## config.mk

```make
export PLATFORM = ihp-sg13g2
export DESIGN_NAME = inner_fn_lat
export DESIGN_NICKNAME = d
export VERILOG_FILES = /design/src/rtl/inner_fn_lat.sv
export SDC_FILE = /design/constraint.sdc
export NUM_CORES = 2
export LEC_CHECK = 0
export BUFFER_PORTS_ARGS = -buffer_cell sg13g2_buf_2
export CORE_MARGIN = 25
export CORE_UTILIZATION = 37
export CTS_CLUSTER_SIZE = 5
export DETAILED_ROUTE_END_ITERATION = 16
export SYNTH_ARGS = -nofsm -noshare
export SYNTH_HDL_FRONTEND = slang
export SYNTH_SLANG_ARGS = --single-unit
```

## constraint.sdc

```tcl
create_clock -name clock -period 5.6 [get_ports clock]
set_input_delay 0.56 -clock clock [delete_from_list [all_inputs] [get_ports clock]]
set_output_delay 0.56 -clock clock [all_outputs]
set_load 0.05 [all_outputs]
```

## src/rtl/inner_fn_lat.sv

```systemverilog
`default_nettype none
// ============================================================================
//  Module      : inner_fn_lat
//  Description : Multi-cycle single-precision function unit with a start/done
//                handshake and clock-enable qualifier. It computes
//                f(x) = 0.5*x + x^2 * cos((x - 128)/128). The cosine comes
//                from an iterative CORDIC that does one micro-rotation per
//                enabled edge.
//  Revision    : 1.0 - initial release
// ============================================================================
module inner_fn_lat #(
  parameter int CORDIC_ITERS = 16
) (
  input  logic        clock,
  input  logic        aclr,
  input  logic        clk_en,
  input  logic        start,
  input  logic [31:0] dataa,
  output logic [31:0] result,
  output logic        done
);

  localparam int LATENCY = CORDIC_ITERS + 6;
  localparam int CW      = $clog2(LATENCY + 1);

  // Schedule of datapath steps, indexed by enabled edges after the start edge
  localparam logic [CW-1:0] C_UNPACK = CW'(1);
  localparam logic [CW-1:0] C_INIT   = CW'(2);
  localparam logic [CW-1:0] C_IT0    = CW'(3);
  localparam logic [CW-1:0] C_ITN    = CW'(CORDIC_ITERS + 2);
  localparam logic [CW-1:0] C_MUL    = CW'(CORDIC_ITERS + 3);
  localparam logic [CW-1:0] C_SUM    = CW'(CORDIC_ITERS + 4);
  localparam logic [CW-1:0] C_NORM   = CW'(CORDIC_ITERS + 5);
  localparam logic [CW-1:0] C_PACK   = CW'(LATENCY);

  // The CORDIC carries 4 guard bits below Q.16 (Q.20 internally) so that
  // truncation in the micro-rotations stays below the Q1.16 cosine LSB.
  // The gain constant is K = 0.607253 expressed in Q1.20.
  localparam logic signed [23:0] K_INIT = 24'sd636751;

  typedef enum logic [1:0] {
    S_IDLE = 2'd0,
    S_BUSY = 2'd1,
    S_DONE = 2'd2
  } state_t;

  state_t               state_q;
  logic [CW-1:0]        cnt_q;
  logic [31:0]          xin_q;
  logic [23:0]          fx_q;      // x in unsigned Q8.16
  logic [47:0]          x2_q;      // x^2 in unsigned Q16.32
  logic signed [23:0]   cx_q, cy_q, cz_q;
  logic signed [34:0]   p_q;       // x^2*cos, in units of 2^-16
  logic signed [35:0]   s_q;       // p + x/2, in units of 2^-16
  logic [7:0]           exp_q;
  logic [22:0]          mant_q;
  logic                 zero_q;
  logic [31:0]          result_q;
  logic                 done_q;

  // arctan(2^-i) in Q2.20
  function automatic logic [23:0] atan_lut(input int i);
    case (i)
      0:       atan_lut = 24'd823550;
      1:       atan_lut = 24'd486170;
      2:       atan_lut = 24'd256879;
      3:       atan_lut = 24'd130396;
      4:       atan_lut = 24'd65451;
      5:       atan_lut = 24'd32757;
      6:       atan_lut = 24'd16383;
      7:       atan_lut = 24'd8192;
      8:       atan_lut = 24'd4096;
      default: atan_lut = (i <= 20) ? 24'(1 << (20 - i)) : 24'd0;
    endcase
  endfunction

  logic [7:0]  ex;
  logic [23:0] mant24;
  logic [23:0] fx_d;
  // Unpack the float to Q8.16. Bits below 2^-16 are truncated. A negative
  // operand is outside the domain and is flushed to zero.
  always_comb begin
    ex     = xin_q[30:23];
    mant24 = {1'b1, xin_q[22:0]};
    if (xin_q[31])
      fx_d = '0;
    else if (ex >= 8'd134)
      fx_d = mant24 << (ex - 8'd134);
    else
      fx_d = mant24 >> (8'd134 - ex);
  end

  logic signed [23:0] a_d;
  logic [47:0]        x2_d;
  // Compute the angle a = x/128 - 1 in Q.20 and the square x^2
  always_comb begin
    a_d  = $signed({3'b000, fx_q[23:3]}) - $signed(24'h100000);
    x2_d = {24'd0, fx_q} * {24'd0, fx_q};
  end

  logic [CW-1:0]      iter_idx;
  logic signed [23:0] xs, ys, at;
  logic signed [23:0] cx_d, cy_d, cz_d;
  // One CORDIC micro-rotation, steered by the sign of the residual angle
  always_comb begin
    iter_idx = cnt_q - C_IT0;
    xs       = cx_q >>> iter_idx;
    ys       = cy_q >>> iter_idx;
    at       = $signed(atan_lut(int'(iter_idx)));
    if (!cz_q[23]) begin
      cx_d = cx_q - ys;
      cy_d = cy_q + xs;
      cz_d = cz_q - at;
    end else begin
      cx_d = cx_q + ys;
      cy_d = cy_q - xs;
      cz_d = cz_q + at;
    end
  end

  logic signed [17:0] cos_d;
  logic signed [66:0] prod_d;
  logic signed [34:0] p_d;
  logic signed [35:0] s_d;
  // Round the cosine to Q1.16, multiply by x^2 and add x/2
  always_comb begin
    cos_d  = 18'((cx_q + 24'sd8) >>> 4);
    prod_d = $signed({19'd0, x2_q}) * $signed({{49{cos_d[17]}}, cos_d});
    p_d    = 35'(prod_d >>> 32);
    s_d    = $signed({p_q[34], p_q}) + $signed({13'd0, fx_q[23:1]});
  end

  logic [5:0]  lead_d;
  logic [35:0] norm_d;
  logic [7:0]  exp_d;
  logic [22:0] mant_d;
  logic        zero_d;
  // Leading-one detection and normalisation. A negative sum (only possible
  // outside the domain) is flushed to +0.
  always_comb begin
    lead_d = '0;
    for (int i = 0; i < 35; i++) begin
      if (s_q[i]) lead_d = 6'(i);
    end
    zero_d = s_q[35] | (s_q == '0);
    norm_d = $unsigned(s_q) << (6'd35 - lead_d);
    mant_d = 23'(norm_d >> 12);
    exp_d  = {2'b00, lead_d} + 8'd111;
  end

  // Control FSM and datapath registers. All state advances only on enabled edges.
  always_ff @(posedge clock or posedge aclr) begin
    if (aclr) begin
      state_q  <= S_IDLE;
      cnt_q    <= '0;
      xin_q    <= '0;
      fx_q     <= '0;
      x2_q     <= '0;
      cx_q     <= '0;
      cy_q     <= '0;
      cz_q     <= '0;
      p_q      <= '0;
      s_q      <= '0;
      exp_q    <= '0;
      mant_q   <= '0;
      zero_q   <= 1'b0;
      result_q <= '0;
      done_q   <= 1'b0;
    end else if (clk_en) begin
      done_q <= 1'b0;
      case (state_q)
        S_IDLE: begin
          if (start) begin
            xin_q   <= dataa;
            cnt_q   <= C_UNPACK;
            state_q <= S_BUSY;
          end
        end
        S_BUSY: begin
          cnt_q <= cnt_q + CW'(1);
          if (cnt_q == C_UNPACK) fx_q <= fx_d;
          if (cnt_q == C_INIT) begin
            cx_q <= K_INIT;
            cy_q <= '0;
            cz_q <= a_d;
            x2_q <= x2_d;
          end
          if (cnt_q >= C_IT0 && cnt_q <= C_ITN) begin
            cx_q <= cx_d;
            cy_q <= cy_d;
            cz_q <= cz_d;
          end
          if (cnt_q == C_MUL) p_q <= p_d;
          if (cnt_q == C_SUM) s_q <= s_d;
          if (cnt_q == C_NORM) begin
            exp_q  <= exp_d;
            mant_q <= mant_d;
            zero_q <= zero_d;
          end
          if (cnt_q == C_PACK) begin
            result_q <= zero_q ? 32'd0 : {1'b0, exp_q, mant_q};
            done_q   <= 1'b1;
            state_q  <= S_DONE;
          end
        end
        S_DONE: begin
          state_q <= S_IDLE;
        end
        default: begin
          state_q <= S_IDLE;
        end
      endcase
    end
  end

  assign result = result_q;
  assign done   = done_q;

endmodule
`default_nettype wire

```

; ---- Word-level counts from Yosys, hierarchy flattened
; Cells that the tools add are included.
[word_totals]
reg_bits = 319
inputBits = 36
out_inout_bits = 33
elab_cells = 132
[classes]
addsub = 16
n_mul = 2
magnitude_cmp = 4
n_eq_ne = 17
shift = 6
n_mux = 55
n_bitwise = 1
n_reduce_logical = 16
[op_table]
columns = operator, count
row1 = $mux 24, 12
row2 = $pmux 24 s9, 1
row3 = $mux 6, 33
row4 = $add 24x24->24, 3
row5 = $sub 24x24->24, 3
row6 = $mul 49x18->67, 1
row7 = $mul 24x24->48, 1
row8 = $sshr 24x5->24, 2
row9 = $add 35x24->36, 1
row10 = $logic_not 36->1, 1
row11 = $shl 36x6->35, 1
row12 = $shl 1x32->24 const A, 1
row13 = $mux 31, 1
row14 = $reduce_and 3->1, 10
row15 = $shl 24x8->24, 1
row16 = $shr 24x8->24, 1
row17 = $add 22x5->22 const B, 1
row18 = $sub 21x21->22 const B, 1
row19 = $eq 5x3->1 const B, 4
row20 = $eq 5x5->1 const B, 4
row21 = $eq 5x2->1 const B, 3
row22 = $eq 5x1->1 const B, 2
row23 = $le 5x5->1 const B, 2
row24 = $pmux 5 s2, 1
row25 = other kinds (21), 26

; ---- Longest topological paths before layout
[logic_depth]
depth_word = 36
depth_mapped = 48
depth_no_buf = 33

; ---- Least setup slack after synthesis
; No wires, ideal clock.
[synth_path]
kind = register to register
from = register cx_q[6]
to = register p_q[29]
setup_ns = 0.117
t_arrival_ns = 4.948
required_ns = 5.483
path_slack_ns = 0.536
stages_incl_launch_ff = 48
n_path_buf = 14
period_less_slack_ns = 5.064
cell_sequence = dfrbpq_1 > buf_8 > nand4_1 > buf_4 > or4_1 > buf_4 > o21ai_1 > buf_4 > a21oi_1 > buf_4 > a21o_1 > buf_1 > and3_1 > buf_2 > o21ai_1 > buf_4 > nand3_1 > a21o_1 > [12 not listed] > nand2b_1 > a221oi_1 > a21oi_2 > o21ai_1 > a21oi_2 > a22oi_1 > buf_4 > o21ai_1 > a21o_1 > buf_8 > a21oi_2 > o21ai_1 > a21o_1 > buf_4 > a221oi_1 > buf_4 > mux2_1 > and2_1
[synth_via]
elab_chain_cells = 2
[synth_rtl]
columns = element, line_no
row1 = "start, declared", 52  ; logic signed [23:0] cx_q, cy_q, cz_q;
row2 = "start signal, assigned", 159  ; cx_q <= '0;
row3 = "start signal, assigned", 183  ; cx_q <= K_INIT;
row4 = "start signal, assigned", 189  ; cx_q <= cx_d;
row5 = $add 22x5->22, 127  ; cos_d = 18'((cx_q + 24'sd8) >>> 4);
row6 = $mul 49x18->67, 128  ; prod_d = $signed({19'd0, x2_q}) * $signed({{49{cos_d[17]}}, cos_d});
row7 = "end signal, assigned", 193  ; if (cnt_q == C_MUL) p_q <= p_d;
row8 = "end, declared", 53  ; logic signed [34:0] p_q;
; No other way between the ends.
; A chain may end at the register's enable or synchronous reset.

; ---- Worst setup path in the final report
[layout_path]
from = register cx_q[4]
to = register p_q[28]
; Same word-level chain as after synthesis.

==> results.md <==
- Fin crit share: 105.8%
- Pins over their fanout limit: 1
- H-Tree Depth: 4
- Nets: 16,970
- Antenna diode instance count: 0
- Hold Vio Cnt, Final: 0
- Slew HR: 64.35%
- Syn Std Cell Area: 164,400 um2
- Final setup margin: -0.3227 ns
- Wl on Metal2: 205.3 mm
- Area Growth Syn to Fin: 9.664%
- Mean Syn Cell Area: 10.86 um2
- Area contributors post-synth: xnor2_1, nand2_1, dfrbpq_1
- Worst slack at placement: -0.7295 ns
- Fmax: 0.1688 GHz
- Worst-Margin Slew: 0.8939 ns
- Synth area leader: xnor2_1
- First-pass GRT wire length: 702.8 mm
- Routability cong.: 0.5982
- Synth cell types: 39
- Total Routed Length: 478.1 mm
- Outcome: finished with violations
- Violated checks: max-fanout violations, negative setup slack
- Tap Count: 0
- Min cycle time layout: 5.923 ns
- Drt wl/cell: 28.24 um
- Critical path fanouts, max: 8
- Clk pin slew, worst setup/hold paths: 0.02 ns
- Placed cell areas: 175,100 um2
- Clock latency on the worst-skew pair: 0.38 ns
- Crit. End Element: flop
- Routed via count: 108,400
- TritonCTS buffer count: 80
- Hold buffer count at CTS: 0
- RSZ-0062 raised after global routing: true
- Slowest stage delay, CP: 0.23 ns
- CP max stage cell: dfrbpq_2
- Post-synth top area share: 15.36%
- Hpwl dp: 405.9 mm
- Synth Flop Type: dfrbpq_1
- Worst hold-check path type: flop to flop
- Sequential Area: 15,450 um2
- Tot GR Track Use: 11.47%
- Layout Skew: 0.04535 ns
- Root buffer cell: buf_16
- Full die area: 513,600 um2
- CORE AREA: 440,400 um2
- Sequential area share after synthesis: 9.386%
- Antenna violations before repair: 5
- Synth Register Bits: 315
- Syn Inst Count: 15,140
- Vias in the first global route: 100,200
- Die H: 716.6 um
- FF-to-FF setup slack: -0.32 ns
- Vias/cell: 6.406
- CTS max path bufs: 3
- Drc violations: 0
- Largest net degree at the start of global routing: 17
- Metal4 wire length: 44.59 mm
- Area of the multi-input gates: 129,100 um2
- Critical Path Start: cx_q[4]
- Final setup violation count: 16
- R2R Path Start: cx_q[4]
- Routed Antenna Nets: 0
- I/O Pins: 69
- Kind of critical path: flop to flop
- Fill cell count: 29,090
- Port Buffers: 67
- CTS tree: built
- Cell count of the worst reg-to-reg path: 47
- Req. time, crit path: 5.85 ns
- Metal3 Wirelength: 223.8 mm
- Synth Net Count: 15,180
- Clk sinks: 315
- Slew Viols, Final: 0
- Max-cap violations: 0
- Worst EP arrival: 6.17 ns
- Initial Util: 37.34%
- Total congestion overflow: 0
- Share of cells above drive strength 1: 4.849%
- Post-route cell area: 180,300 um2
- FP Rows: 175
- Worst Setup EP: p_q[28]
- Crit path launch type: flop
- R2r endpoint: p_q[28]
- DRT iter0 DRCs: 8,621
- DRT Pass-1 Iters: 6
- Post-route non-filler standard cell count: 16,930
- Warnings from Yosys: 1
- DP Cell Count: 16,730
- Final core utilization: 40.94%
- Die X-Extent: 716.6 um
==> cell type report <==
type                            instances  share of cell area (%)
Tie cell                                1                0.004025
Timing Repair Buffer                 3657                   16.35
Clock buffer                           81                   2.038
Inverter                              475                   1.438
Multi-Input combinational cell      12400                   71.61
Sequential cell                       315                   8.567
==> logic make-up after synthesis <==
logic type	synth area share [%]
and+or+nand+nor	29.73
xor gates and xnor gates	21.06
buffers and inverters	12.22
other	0.004414
muxes	4.922
DFF	9.386
AOI/OAI and AO/OA	22.67
==> flip-flops by register name (all words and copies together), names as in the netlist, 23 cells and up <==
| signal | count |
|---|---|
| x2_q | 47 |
| s_q | 36 |
| p_q | 35 |
| xin_q | 32 |
| result | 30 |
| cx_q | 24 |
| cy_q | 24 |
| cz_q | 24 |
| fx_q | 24 |
| mant_q | 23 |
==> how the worst min path moves through the flow <==
stage                          start          to  slack (ns)  cells past startpoint
after floorplan              s_q[35]     s_q[35]        0.26                      2
after global placement    result[15]  result[15]        0.27                      2
after detailed placement  mant_q[14]  mant_q[14]        0.28                      2
after CTS                   dataa[1]    xin_q[1]        0.22                      3
after global routing       dataa[24]   xin_q[24]        0.23                      3
final                     result[19]  result[19]        0.28                      2
==> cell usage in the layout, fill, tap and decap left out, types with 208 or more instances in the layout <==
cell type  instances
xnor2_1         1740
buf_2            484
and2_1           334
a221oi_1         252
a22oi_1          352
buf_1           3016
nor2b_1          224
nand3_1          385
inv_1            471
nor2_1          1337
xor2_1           646
nand2b_1         299
nand4_1          208
o21ai_1         1695
or2_1            211
nand2_1         2280
a21oi_1         1099
dfrbpq_1         306
a21o_1           324
mux2_1           257
nor3_1           256
==> Yosys cell counts (86+ instances only) <==
cell and n:
nand2_1 2287, nor2_1 1342, nor2b_1 225, a221oi_1 252
buf_1 1336, nand4_1 208, xor2_1 646, nor4_1 86
nor3_1 263, nand3_1 385, buf_2 359, mux2_1 257
dfrbpq_1 315, inv_1 472, or2_1 211, o21ai_1 1695
xnor2_1 1740, buf_4 173, mux4_1 90, nand2b_1 299
a21o_1 325, a21oi_1 1110, and2_1 336, a22oi_1 352
==> worst max-delay path: cells and delay by family (launching register included) <==
| kind | cells | cell delay, ns |
|---|---|---|
| compound gates | 22 | 2.46 |
| flops | 1 | 0.23 |
| buf+inv | 15 | 1.75 |
| simple gates | 4 | 0.51 |
| xor+xnor | 6 | 0.87 |
==> through the flow <==
step | hold WS, ns | TNS [ns]
6_report | 0.2790 | -3.807
5_1_grt | 0.2313 | -9.979
3_3_place_gp | 0.2723 | -8.377
3_5_place_dp | 0.2786 | -9.965
4_1_cts | 0.2156 | -0.5196
2_1_floorplan | 0.2623 | 0
==> routing by layer <==
layer,vias to the layer above,share of wire [%],global-route usage [%]
Metal1,54050,-,-
Metal2,48800,43,24.88
Metal3,5270,47,19.99
Metal4,328,9.3,1.313
Metal5,-,0.93,0.1772
==> repair_timing <==
item | CTS | global route
setup buffers | 62 | 67
pin swaps | 81 | 89
cloned | 0 | 0
endpoints found under the setup margin | 23 | 47
resized for setup | 62 | 72
Power is left out: the tool's default activity adds up to more than one toggle a clock period on the data nets, which glitch-free logic cannot reach.
